<file path="src/rtl/muldiv_pkg.sv">
// Shared constants for the iterative multiply/divide unit: op encodings,
// FSM state codes and the default word length.
package muldiv_pkg;

  localparam int MD_WL = 32;

  localparam logic [1:0] MD_MULT  = 2'b00;
  localparam logic [1:0] MD_MULTU = 2'b01;
  localparam logic [1:0] MD_DIV   = 2'b10;
  localparam logic [1:0] MD_DIVU  = 2'b11;

  typedef logic [1:0] md_state_t;

  localparam md_state_t ST_IDLE  = 2'd0;
  localparam md_state_t ST_CALC  = 2'd1;
  localparam md_state_t ST_FIXUP = 2'd2;
  localparam md_state_t ST_DONE  = 2'd3;

endpackage

</file>
<file path="src/rtl/muldiv_if.sv">
// Request/result bundle between the control unit (master) and the
// multiply/divide unit (slave).
interface muldiv_if
  import muldiv_pkg::*;
#(
  parameter int WL = MD_WL
) ();

  logic          start;
  logic [1:0]    op;
  logic [WL-1:0] a;
  logic [WL-1:0] b;
  logic          busy;
  logic          done;
  logic [WL-1:0] hi;
  logic [WL-1:0] lo;
  logic          div_by_zero;

  modport master (
    output start, op, a, b,
    input  busy, done, hi, lo, div_by_zero
  );

  modport slave (
    input  start, op, a, b,
    output busy, done, hi, lo, div_by_zero
  );

endinterface

</file>
<file path="src/rtl/muldiv_addsub.sv">
// Combinational add/subtract with carry (add) or borrow (subtract) out,
// shared by the shift-add multiply and restoring divide iterations.
module muldiv_addsub #(
  parameter int W = 33
) (
  input  logic [W-1:0] x_i,
  input  logic [W-1:0] y_i,
  input  logic         sub_i,
  output logic [W-1:0] res_o,
  output logic         cout_o
);

  logic [W:0] sum_s;

  // Single adder; cout_o is the borrow when subtracting.
  always_comb begin
    if (sub_i) begin
      sum_s = {1'b0, x_i} - {1'b0, y_i};
    end else begin
      sum_s = {1'b0, x_i} + {1'b0, y_i};
    end
  end

  assign {cout_o, res_o} = sum_s;

endmodule

</file>
<file path="src/rtl/muldiv_unit.sv">
// Iterative radix-2 MULT/MULTU/DIV/DIVU unit with HI/LO result registers
// and a start/busy/done handshake.
module muldiv_unit
  import muldiv_pkg::*;
#(
  parameter int WL = MD_WL
) (
  input  logic     clk,
  input  logic     rst,
  muldiv_if.slave  bus
);

  localparam int CW = $clog2(WL);

  md_state_t       state_q, state_d;
  logic [CW-1:0]   cnt_q, cnt_d;
  logic [WL:0]     hacc_q, hacc_d;
  logic [WL-1:0]   lacc_q, lacc_d;
  logic [WL-1:0]   mcand_q, mcand_d;
  logic [1:0]      op_q, op_d;
  logic            neg_q, neg_d, rneg_q, rneg_d;
  logic            zdiv_q, zdiv_d, hold_q, hold_d;
  logic            busy_q, busy_d, done_q, done_d, dbz_q, dbz_d;
  logic [WL-1:0]   hi_q, hi_d, lo_q, lo_d;

  logic            is_div_s, a_neg_s, b_neg_s, zero_b_s;
  logic [WL-1:0]   a_mag_s, b_mag_s;
  logic [WL:0]     as_x_s, as_y_s, as_res_s;
  logic            as_sub_s, as_cout_s;
  logic [2*WL-1:0] prod_s;
  logic [WL-1:0]   quo_s, rem_s;

  assign is_div_s = bus.op[1];
  assign a_neg_s  = ~bus.op[0] & bus.a[WL-1];
  assign b_neg_s  = ~bus.op[0] & bus.b[WL-1];
  assign a_mag_s  = a_neg_s ? -bus.a : bus.a;
  assign b_mag_s  = b_neg_s ? -bus.b : bus.b;
  assign zero_b_s = (bus.b == {WL{1'b0}});

  // Operand selection for the shared adder: subtract trial for divide, conditional add for multiply.
  always_comb begin
    if (op_q[1]) begin
      as_x_s   = {hacc_q[WL-1:0], lacc_q[WL-1]};
      as_y_s   = {1'b0, mcand_q};
      as_sub_s = 1'b1;
    end else begin
      as_x_s   = {1'b0, hacc_q[WL-1:0]};
      as_y_s   = lacc_q[0] ? {1'b0, mcand_q} : {(WL+1){1'b0}};
      as_sub_s = 1'b0;
    end
  end

  muldiv_addsub #(.W(WL+1)) u_addsub (
    .x_i    (as_x_s),
    .y_i    (as_y_s),
    .sub_i  (as_sub_s),
    .res_o  (as_res_s),
    .cout_o (as_cout_s)
  );

  assign prod_s = neg_q  ? -{hacc_q[WL-1:0], lacc_q} : {hacc_q[WL-1:0], lacc_q};
  assign quo_s  = neg_q  ? -lacc_q : lacc_q;
  assign rem_s  = rneg_q ? -hacc_q[WL-1:0] : hacc_q[WL-1:0];

  // FSM next state, iteration datapath and result writeback.
  always_comb begin
    state_d = state_q;
    cnt_d   = cnt_q;
    hacc_d  = hacc_q;
    lacc_d  = lacc_q;
    mcand_d = mcand_q;
    op_d    = op_q;
    neg_d   = neg_q;
    rneg_d  = rneg_q;
    zdiv_d  = zdiv_q;
    hold_d  = hold_q;
    busy_d  = busy_q;
    done_d  = 1'b0;
    dbz_d   = dbz_q;
    hi_d    = hi_q;
    lo_d    = lo_q;
    case (state_q)
      ST_IDLE, ST_DONE: begin
        if (bus.start) begin
          op_d    = bus.op;
          neg_d   = a_neg_s ^ b_neg_s;
          rneg_d  = a_neg_s;
          cnt_d   = CW'(WL-1);
          busy_d  = 1'b1;
          hacc_d  = {(WL+1){1'b0}};
          zdiv_d  = is_div_s & zero_b_s;
          hold_d  = is_div_s & zero_b_s;
          mcand_d = is_div_s ? b_mag_s : a_mag_s;
          if (is_div_s & zero_b_s) begin
            lacc_d  = bus.a;
            state_d = ST_FIXUP;
          end else begin
            lacc_d  = is_div_s ? a_mag_s : b_mag_s;
            state_d = ST_CALC;
          end
        end else begin
          state_d = ST_IDLE;
        end
      end
      ST_CALC: begin
        if (op_q[1]) begin
          hacc_d = as_cout_s ? as_x_s : as_res_s;
          lacc_d = {lacc_q[WL-2:0], ~as_cout_s};
        end else begin
          hacc_d = {1'b0, as_res_s[WL:1]};
          lacc_d = {as_res_s[0], lacc_q[WL-1:1]};
        end
        if (cnt_q == {CW{1'b0}}) begin
          state_d = ST_FIXUP;
        end else begin
          cnt_d = cnt_q - CW'(1);
        end
      end
      ST_FIXUP: begin
        // A zero divisor skips CALC but still spends one settle cycle here.
        if (hold_q) begin
          hold_d = 1'b0;
        end else begin
          state_d = ST_DONE;
          busy_d  = 1'b0;
          done_d  = 1'b1;
          if (zdiv_q) begin
            hi_d  = lacc_q;
            lo_d  = {WL{1'b1}};
            dbz_d = 1'b1;
          end else if (op_q[1]) begin
            hi_d  = rem_s;
            lo_d  = quo_s;
            dbz_d = 1'b0;
          end else begin
            hi_d  = prod_s[2*WL-1:WL];
            lo_d  = prod_s[WL-1:0];
            dbz_d = 1'b0;
          end
        end
      end
      default: begin
        state_d = ST_IDLE;
        busy_d  = 1'b0;
      end
    endcase
  end

  // State and output registers.
  always_ff @(posedge clk or posedge rst) begin
    if (rst) begin
      state_q <= ST_IDLE;
      cnt_q   <= {CW{1'b0}};
      hacc_q  <= {(WL+1){1'b0}};
      lacc_q  <= {WL{1'b0}};
      mcand_q <= {WL{1'b0}};
      op_q    <= 2'b00;
      neg_q   <= 1'b0;
      rneg_q  <= 1'b0;
      zdiv_q  <= 1'b0;
      hold_q  <= 1'b0;
      busy_q  <= 1'b0;
      done_q  <= 1'b0;
      dbz_q   <= 1'b0;
      hi_q    <= {WL{1'b0}};
      lo_q    <= {WL{1'b0}};
    end else begin
      state_q <= state_d;
      cnt_q   <= cnt_d;
      hacc_q  <= hacc_d;
      lacc_q  <= lacc_d;
      mcand_q <= mcand_d;
      op_q    <= op_d;
      neg_q   <= neg_d;
      rneg_q  <= rneg_d;
      zdiv_q  <= zdiv_d;
      hold_q  <= hold_d;
      busy_q  <= busy_d;
      done_q  <= done_d;
      dbz_q   <= dbz_d;
      hi_q    <= hi_d;
      lo_q    <= lo_d;
    end
  end

  assign bus.busy        = busy_q;
  assign bus.done        = done_q;
  assign bus.hi          = hi_q;
  assign bus.lo          = lo_q;
  assign bus.div_by_zero = dbz_q;

endmodule

</file>
<file path="src/flat_wrapper.sv">
// flat-port wrapper written by rule: the top's interface ports become plain ports
module muldiv_unit_flat import muldiv_pkg::*;
#(
  parameter int WL = MD_WL
)
  (clk, rst, bus_start, bus_op, bus_a, bus_b, bus_busy, bus_done, bus_hi, bus_lo, bus_div_by_zero);
  muldiv_if #(.WL(WL)) bus_i ();
  input  logic clk;
  input  logic rst;
  input wire logic [$bits(bus_i.start)-1:0] bus_start;
  input wire logic [$bits(bus_i.op)-1:0] bus_op;
  input wire logic [$bits(bus_i.a)-1:0] bus_a;
  input wire logic [$bits(bus_i.b)-1:0] bus_b;
  output wire logic [$bits(bus_i.busy)-1:0] bus_busy;
  output wire logic [$bits(bus_i.done)-1:0] bus_done;
  output wire logic [$bits(bus_i.hi)-1:0] bus_hi;
  output wire logic [$bits(bus_i.lo)-1:0] bus_lo;
  output wire logic [$bits(bus_i.div_by_zero)-1:0] bus_div_by_zero;
  assign bus_i.start = bus_start;
  assign bus_i.op = bus_op;
  assign bus_i.a = bus_a;
  assign bus_i.b = bus_b;
  assign bus_busy = bus_i.busy;
  assign bus_done = bus_i.done;
  assign bus_hi = bus_i.hi;
  assign bus_lo = bus_i.lo;
  assign bus_div_by_zero = bus_i.div_by_zero;
  muldiv_unit #(.WL(WL)) u_core (.clk(clk), .rst(rst), .bus(bus_i));
endmodule
</file>
<file path="config.mk">
export PLATFORM = asap7
export DESIGN_NAME = muldiv_unit_flat
export DESIGN_NICKNAME = d
export VERILOG_FILES = /design/src/rtl/muldiv_pkg.sv /design/src/rtl/muldiv_if.sv /design/src/rtl/muldiv_addsub.sv /design/src/rtl/muldiv_unit.sv /design/src/flat_wrapper.sv
export SDC_FILE = /design/constraint.sdc
export NUM_CORES = 1
export LEC_CHECK = 0
export ABC_AREA = 1
export BUFFER_PORTS_ARGS = -buffer_cell BUFx2_ASAP7_75t_R
export CORE_ASPECT_RATIO = 1.2
export CORE_UTILIZATION = 46
export CORNER = TC
export DETAILED_ROUTE_END_ITERATION = 8
export GPL_ROUTABILITY_DRIVEN = 0
export PLACE_DENSITY = 0.65
export SLEW_MARGIN = 20
export SYNTH_ARGS = -nofsm -noshare
export SYNTH_HDL_FRONTEND = slang
export SYNTH_SLANG_ARGS = --single-unit
</file>
<file path="constraint.sdc">
# times in ps, capacitances in fF
create_clock -name clk -period 990 [get_ports clk]
set_clock_uncertainty 15 [all_clocks]
set_input_delay 99 -clock clk [delete_from_list [all_inputs] [get_ports clk]]
set_output_delay 99 -clock clk [all_outputs]
set_load 1 [all_outputs]
</file>
After elaboration in Yosys (flattened, before gate mapping):

Index checks and enable logic that the tools add are counted.

* input bits: 69
* output and inout bits: 67
* flip-flop bits (word level): 176
* logic and storage cells: 90

* mux-type cells: 40
* bitwise operators: 7
* eq/ne operators: 7
* reductions and logical operators: 13
* add/subtract/negate cells: 8

Operators by type and width (number)
* $mux 32: 17
* $neg 32->32: 4
* $pmux 32 s2: 2
* $mux 33: 2
* $mux 64: 1
* $neg 64->64: 1
* $add 33x33->34: 1
* $mux 34: 1
* $sub 33x33->34: 1
* $logic_not 32->1: 1
* $mux 5: 2
* $pmux 5 s2: 1
* $reduce_and 2->1: 5
* $mux 2: 4
* $mux 1: 7
* $ne 2x2->1 const B: 3
* $pmux 2 s3: 1
* $reduce_and 3->1: 2
* $logic_not 5->1: 1
* $sub 5x1->5 const B: 1
* $eq 2x2->1 const B: 2
* $pmux 1 s2: 2
* $reduce_bool 2->1: 2
* $and 1x1->1: 3
* other kinds (6): 8

Longest topological paths before layout:

Gate-level depths: netlist of run 1.

* depth after elaboration: 7
* mapped depth: 27
* depth with buffers taken out: 21

Cells and area by module:

Synthesis of run 1 repeated with hierarchy kept, for this count alone.

* cells, all modules: 2964
* area total of the unflattened synthesis: 328.414 um^2

Modules (own cells, without submodules)
* muldiv_unit: sequential area each 66.339 um^2, cells an instance 2131, area an instance 247.947 um^2, times used 1
* muldiv_addsub: sequential area each 0.000 um^2, cells an instance 833, area an instance 80.467 um^2, times used 1

Worst setup path after synthesis of run 1:

Ideal clock, no wire load.

* path kind: register to register
* start point: register u_core.op_q[1]
* end point: register u_core.hacc_q[14]
* arrival time: 716.2 ps
* period minus slack after synthesis: 753.2 ps
* data required time: 953.0 ps
* setup time: 22.0 ps
* slack: 236.8 ps
* stages on the path, launching flop included: 28
* buffers on the path: 8
* path through: DFFASRHQNx1 > BUFx12f > BUFx12f > INVx1 > BUFx2 > BUFx2 > BUFx2 > BUFx2 > BUFx2 > OA211x2 > AO21x1 > FAx1 > NOR2x1 > AOI21x1 > AOI21x1 > NOR2x1 > OAI21x1 > OAI21x1 > NAND2x1 > AOI21x1 > INVx1 > NOR2x2 > NOR2x2 > NAND2x2 > BUFx6f > AND2x2 > OAI21x1 > NAND2x2

* longest elaborated chain between the ends: 6
* elaborated cells on any way between the ends: 9
* classes of those cells: add/sub: 2; mux: 7

RTL lines
* from (decl): RTL line muldiv_unit.sv:20 `logic [1:0] op_q, op_d;`
* from (signal assigned): RTL line muldiv_unit.sv:173 `op_q <= op_d;`
* $mux 33: RTL line muldiv_unit.sv:42 `if (op_q[1]) begin`
* $add 33x33->34 / $sub 33x33->34 (equally long branches): RTL line muldiv_addsub.sv:20, muldiv_addsub.sv:18
* $mux 34: RTL line muldiv_addsub.sv:17 `if (sub_i) begin`
* $mux 32: RTL line muldiv_unit.sv:107 `hacc_d = as_cout_s ? as_x_s : as_res_s;`
* $mux 32 (*): RTL line muldiv_unit.sv:106 `if (op_q[1]) begin`
* $pmux 32 s2 (*): RTL line muldiv_unit.sv:82 `case (state_q)`
* to (signal assigned): RTL line muldiv_unit.sv:154 `hacc_q <= {(WL+1){1'b0}};`
* to (decl): RTL line muldiv_unit.sv:17 `logic [WL:0] hacc_q, hacc_d;`

Every way passes the cells marked *; elsewhere a longest branch is shown, timed or not.
A chain may end at the register's enable or synchronous reset.

Final worst setup path of run 1:

* start point: register u_core.op_q[1]
* end point: register u_core.lacc_q[0]

* longest elaborated chain between the ends: 6
* elaborated cells on any way between the ends: 9
* classes of those cells: add/sub: 2; mux: 6; bitwise: 1

RTL lines
* $mux 33: RTL line muldiv_unit.sv:42
* $add 33x33->34 / $sub 33x33->34 (equally long branches): RTL line muldiv_addsub.sv:20, muldiv_addsub.sv:18
* $mux 34: RTL line muldiv_addsub.sv:17
* $not 1->1: RTL line muldiv_unit.sv:108 `lacc_d = {lacc_q[WL-2:0], ~as_cout_s};`
* $mux 32 (*): RTL line muldiv_unit.sv:106
* $pmux 32 s2 (*): RTL line muldiv_unit.sv:82
* to (signal assigned): RTL line muldiv_unit.sv:155 `lacc_q <= {WL{1'b0}};`
* to (signal assigned): RTL line muldiv_unit.sv:171 `lacc_q <= lacc_d;`
* to (decl): RTL line muldiv_unit.sv:18 `logic [WL-1:0] lacc_q, lacc_d;`

Marks and branches as above.

==> results of run 1 <==
-- flip-flops by register name, indices dropped and copies added, names as in the netlist --
| name | cells |
|---|---|
| u_core.lacc_q | 32 |
| u_core.bus.div_by_zero | 1 |
| u_core.neg_q | 1 |
| u_core.rneg_q | 1 |
| u_core.cnt_q | 5 |
| u_core.op_q | 1 |
| u_core.hacc_q | 32 |
| u_core.bus.busy | 1 |
| u_core.bus.done | 1 |
| u_core.bus.hi | 32 |
| u_core.state_q | 2 |
| u_core.hold_q | 1 |
| u_core.zdiv_q | 1 |
| u_core.mcand_q | 32 |
| u_core.bus.lo | 32 |
-- critical path, stage by stage (launching register included) --
cell and delay [ps]:
DFFASRHQNx1 136, BUFx6f 73, NOR2x1 65, AO21x1 41
FAx1 49, NOR2x1 29, AOI21x1 19, AOI21x1 20
NOR2x1 16, OAI21x1 13, OAI21x1 17, NAND2x1 13
AOI21x1 22, INVx1 19, NOR2x2 21, NOR3x2 16
BUFx3 57, AO21x1 53, AOI22x1 16
-- through the flow --
stage | hold WS [ps] | std cells | area, sq um | setup WS, ps
final | 17.5 | 3135 | 328 | 155
after global routing | 14.8 | 3135 | 328 | 139
after CTS | 15.3 | 3130 | 327 | 171
after detailed placement | 43.2 | 3098 | 318 | 172
after global placement | 42.5 | 3098 | 318 | 188
after floorplan | 40.5 | 2878 | 312 | 237
-- per-layer routing --
metal | GRT usage [%] | vias to the layer above | share of wire (%)
M2 | 27.4 | 13500 | 33
M5 | 3.56 | 0 | 3.8
M4 | 3.06 | 190 | 9.0
M3 | 29.5 | 1421 | 54
M6 | 0 | 0 | 0
M1 | - | 9149 | -
M7 | 0 | - | 0
-- final cells by class --
class / count / area (sq um) / share of cell area, %
multi-input cells: 1988 / 209 / 63.8
flip-flops and latches: 175 / 66.3 / 20.2
inverters: 399 / 17.6 / 5.38
repair buffers: 158 / 12.9 / 3.94
tie cells: 175 / 7.65 / 2.33
well taps: 208 / 6.07 / 1.85
clock buffers: 18 / 5.51 / 1.68
clock inverters: 14 / 2.67 / 0.814
-- worst max path at each step --
| stage | from | to | slack [ps] |
|---|---|---|---|
| global placement | u_core.op_q[1]$_DFFE_PP0P_ | u_core.hacc_q[12]$_DFFE_PP0P_ | 188 |
| finish | u_core.op_q[1]$_DFFE_PP0P_ | u_core.lacc_q[0]$_DFFE_PP0P_ | 155 |
| CTS | u_core.op_q[1]$_DFFE_PP0P_ | u_core.hacc_q[12]$_DFFE_PP0P_ | 171 |
| global route | u_core.op_q[1]$_DFFE_PP0P_ | u_core.lacc_q[0]$_DFFE_PP0P_ | 139 |
| detailed placement | u_core.op_q[1]$_DFFE_PP0P_ | u_core.hacc_q[12]$_DFFE_PP0P_ | 172 |
| floorplan | u_core.op_q[1]$_DFFE_PP0P_ | u_core.hacc_q[14]$_DFFE_PP0P_ | 237 |
-- placed cells by master, fill, tap and decap left out, types with 11 or more instances in the layout --
cell type / n
OAI21x1: 258
NAND3x1: 31
AOI22x1: 43
BUFx2: 135
BUFx16f: 19
AO221x1: 21
AND2x2: 121
XNOR2x2: 16
OR2x2: 12
AOI21x1: 198
AND4x1: 23
AO22x1: 13
NOR2x2: 11
OA22x2: 11
BUFx3: 15
XOR2x2: 87
TIEHIx1: 175
NAND2x2: 25
OA21x2: 114
AO21x1: 298
NAND2x1: 274
AND3x1: 72
INVx1: 390
DFFASRHQNx1: 175
NOR2x1: 283
OR3x1: 25
OAI22x1: 16
-- cell families after synthesis --
kind of cell / after synthesis / synth area share [%]
flops: 175 / 21.8
simple gates: 905 / 28.0
compound gates: 976 / 34.9
xor+xnor: 104 / 5.48
buf+inv: 540 / 9.61
fa+ha+maj: 3 / 0.177
other cells: 1 / 0.0144
==> run_results.csv, run 1 <==
group,metric,value,unit
status,outcome,"complete, no violations",
global_routing,track_usage,13.2,%
detailed_routing,wl_m4,754,um
detailed_routing,wl_m2,2770,um
detailed_routing,drt_pre_antenna_iters,4,
synth,async_reset_ff_share,100,%
critical_path,cp.required,1032,ps
floorplan,io_pins,136,
placement,portBuffers,135,
detailed_routing,wire_per_inst,2.67,um
detailed_routing,ant_nets,0,
global_routing,grt_pass1_vias,22000,
clock_network,cts_max_level,4,
layout,fill_cells,3565,
critical_path,reg2reg_slack,155,ps
flow_run,drv_cap,0,
synth,yosysTopAreaCell,"DFFASRHQNx1",
synth,yosysMostFrequentCell,"INVx1",
detailed_routing,routed_wl,8360,um
synth,synth_area_leaders,"DFFASRHQNx1 22%, OAI21x1 9.9%, AO21x1 8.6%, NOR2x1 8.1%, NAND2x1 7.9%",
timing,clock.fmax,1200,MHz
detailed_routing,drt-initial-drc-count,520,
clock_network,clk_latency,93,ps
timing,finalHoldViolations,0,
layout,fin_util,49.8,%
timing,slew_headroom,13.4,%
clock_network,cts_tree,"done",
clock_network,hold_buffers,0,
clock_network,clkSlewWorstSetupHoldPaths,15,ps
worst_hold_path,hold_path_class,"in -> async",
floorplan,die_h,30.2,um
synth,ys_seq_area_share,21.8,%
timing,drv_slew,0,
floorplan,design.die.area,770,sq um
detailed_routing,num_vias,24300,
critical_path,worst_r2r_startpoint,"u_core.op_q[1]$_DFFE_PP0P_",
critical_path,path_max_fanout,109,
detailed_routing,wl_m3,4510,um
clock_network,cts_resized,0,
critical_path,cp-end-kind,"flop",
critical_path,r2r_end,"u_core.lacc_q[0]$_DFFE_PP0P_",
clock_network,cts_max_path_buffers,2,
floorplan,coreArea,658,sq um
critical_path,startpoint_type,"flop",
detailed_routing,avgViaCountPerCell,7.74,
timing,min_period_over_period,84.4,%
clock_network,cts-root-buf,"BUFx8",
timing,setup_viol,0,
clock_network,cts_buffers,17,
global_routing,grt_overflow,0,
synth,synthCells,2704,
floorplan,die_x,25.5,um
synth,ys_ff_latch,175,
layout,drive_gt1_share,20.6,%
floorplan,rows,104,
timing,tightest_slew,277,ps
synth,yosys-top-cells-count,"395 x INVx1, 299 x AO21x1, 283 x NOR2x1",
floorplan,initial_core_util,46.3,%
critical_path,worst_ep_arrival_time,878,ps
synth,yosys.area.top_type_share,21.8,%
synth,yosys_warnings,1,
synth,synth_flop_cell,"DFFASRHQNx1",
detailed_routing,drc,0,
timing,finalSetupTns,0,ps
timing,fin_crit,835,ps
global_routing,grt_max_degree,123,
placement,hpwl,6730,um
critical_path,worst-setup-path-type,"reg -> reg",
synth,ys_types,43,
synth,synth.avg_cell_area,0.113,sq um
clock_network,cts_setup_buffers,0,
layout,fin_nets,2985,
layout,n_antenna_cell,0,
critical_path,reg2reg_depth,18,
clock_network,cts_sinks,175,
layout,syn_to_final_growth,7.59,%
synth,synth_area,305,sq um
global_routing,grt_pass1_wl,12500,um
timing,rsz0062_at_grt,"false",
Power of run 1 is not shown: default switching activity piles up to over one toggle a cycle in this logic, so the estimate is an artifact.
==> inputs of run 2 (changes only) <==
Clock period 990 ps to 840 ps, I/O delays scaled along.
==> run 2 against run 1 <==
Compared with the run above: clock-buffer cell count up 4; critical path depth grew 2; via count grew 0.85%; die area is the same; critical path type unchanged; final cell count increased by 0.29%; design area increased by 0.18%; critical endpoint is now u_core.hacc_q[14]$_DFFE_PP0P_; hold slack got worse by 8.2 ps; flip-flop and latch count stayed put.
==> run_results.csv, run 2 (synthesis results as in run 1) <==
group,metric,value,unit
status,outcome,"complete, no violations",
layout,fill_cells,3623,
detailed_routing,wl_m4,745,um
timing,drv_slew,0,
floorplan,coreArea,658,sq um
timing,tightest_slew,223,ps
detailed_routing,drt_pre_antenna_iters,4,
critical_path,worst_ep_arrival_time,794,ps
layout,fin_nets,2995,
global_routing,grt_pass1_wl,12500,um
floorplan,design.die.area,770,sq um
placement,hpwl,6760,um
detailed_routing,drc,0,
placement,place_area,319,sq um
global_routing,track_usage,13.1,%
detailed_routing,wire_per_inst,2.66,um
floorplan,io_pins,136,
clock_network,cts_resized,0,
clock_network,cts-root-buf,"BUFx8",
clock_network,clk_latency,90,ps
detailed_routing,avgViaCountPerCell,7.78,
floorplan,rows,104,
timing,fin_ws,91.6,ps
clock_network,cts_max_level,4,
placement,place_ws,96.6,ps
layout,n_antenna_cell,0,
critical_path,slowest_delay,79,ps
floorplan,die_h,30.2,um
flow_run,drv_cap,0,
timing,fin_crit,748,ps
critical_path,crit_chain,"BUFx3 -> BUFx6f -> BUFx24 -> BUFx24 -> NAND2x1 -> OA21x2 -> INVx1 -> AOI21x1 -> NOR2x1 -> INVx1 -> NOR2x1 -> NAND2x2 -> NOR2x2 -> NAND3x2 -> NOR2x2 -> NOR3x2 -> BUFx6f -> AO21x1 -> OAI21x1 -> NAND2x2",
critical_path,critPathSlowestCell,"DFFASRHQNx1",
timing,whs,9.30,ps
detailed_routing,wl_m3,4550,um
detailed_routing,num_vias,24500,
timing,finalSetupTns,0,ps
clock_network,hold_buffers,0,
layout,final_common_cell,"INVx1",
timing,rsz0062_at_grt,"false",
placement,portBuffers,135,
detailed_routing,routed_wl,8380,um
clock_network,cts_max_path_buffers,2,
critical_path,cp-end-kind,"flop",
global_routing,grt_overflow,0,
critical_path,path_max_fanout,64,
timing,slew_headroom,30.4,%
floorplan,initial_core_util,46.3,%
layout,drive_gt1_share,20.8,%
clock_network,cts_tree,"done",
global_routing,grt_pass1_vias,22200,
layout,fin_area,328,sq um
timing,clock.fmax,1340,MHz
clock_network,cts_sinks,175,
clock_network,cts_setup_buffers,0,
floorplan,die_x,25.5,um
detailed_routing,wl_m2,2750,um
timing,finalHoldViolations,0,
layout,syn_to_final_growth,7.78,%
worst_hold_path,hold_path_class,"in -> async",
global_routing,grt_max_degree,146,
critical_path,worst-setup-path-type,"reg -> reg",
timing,setup_viol,0,
detailed_routing,drt-initial-drc-count,550,
clock_network,cts_buffers,17,
timing,min_period_over_period,89.1,%
layout,final_cell_mix,"391 x INVx1, 298 x AO21x1, 283 x NOR2x1",
critical_path,cp.required,886,ps
clock_network,clkSlewWorstSetupHoldPaths,14,ps
critical_path,startpoint_type,"flop",
detailed_routing,ant_nets,0,
==> run 2: final timing paths <==
| check | from | endpoint | slack (ps) | cells after the start |
|---|---|---|---|---|
| min reg2reg | u_core.bus.hi[21]$_DFFE_PP0P_ | u_core.bus.hi[21]$_DFFE_PP0P_ | 43 | 1 |
| max in group asynchronous | rst | u_core.hacc_q[30]$_DFFE_PP0P_ | 625 | 3 |
| max reg2reg | u_core.op_q[1]$_DFFE_PP0P_ | u_core.hacc_q[14]$_DFFE_PP0P_ | 92 | 20 |
| min | rst | u_core.bus.lo[10]$_DFFE_PP0P_ | 9 | 2 |
| max | u_core.op_q[1]$_DFFE_PP0P_ | u_core.hacc_q[14]$_DFFE_PP0P_ | 92 | 20 |
| min in group clk | bus_a[0] | u_core.mcand_q[0]$_DFFE_PP0P_ | 18 | 3 |
==> run 2: per-layer routing <==
metal | global-route usage (%) | up-vias | part of all wire [%]
M7 | 0 | - | 0
M6 | 0 | 0 | 0
M5 | 3.62 | 0 | 3.9
M4 | 3.30 | 168 | 8.9
M3 | 29.6 | 1471 | 54
M2 | 26.6 | 13600 | 33
M1 | - | 9169 | -
==> run 2: cell type report <==
cell class,instances,area [sq um],share of cell area (%)
Tap cell,208,6.07,1.85
Timing Repair Buffer,168,14.4,4.37
Tie cell,175,7.65,2.33
Clock inverter,9,1.31,0.399
Clock buffer,22,6.01,1.83
Multi-Input combinational cell,1988,209,63.7
Sequential cell,175,66.3,20.2
Inverter,399,17.6,5.37
==> run 2: worst max-delay path: cells and delay by family (launching register included) <==
kind | cells | cell delay, ps
and+or+nand+nor | 9 | 224
DFF | 1 | 79
AOI/OAI and AO/OA | 4 | 95
buffers and inverters | 7 | 258
==> run 2: per-stage QoR <==
step / util [%] / std cells
finish: 49.9 / 3144
global route: 49.9 / 3144
detailed placement: 48.5 / 3107
floorplan: - / 2878
global placement: 48.5 / 3105
CTS: 49.6 / 3138
Power of run 2 is left out for the same reason.
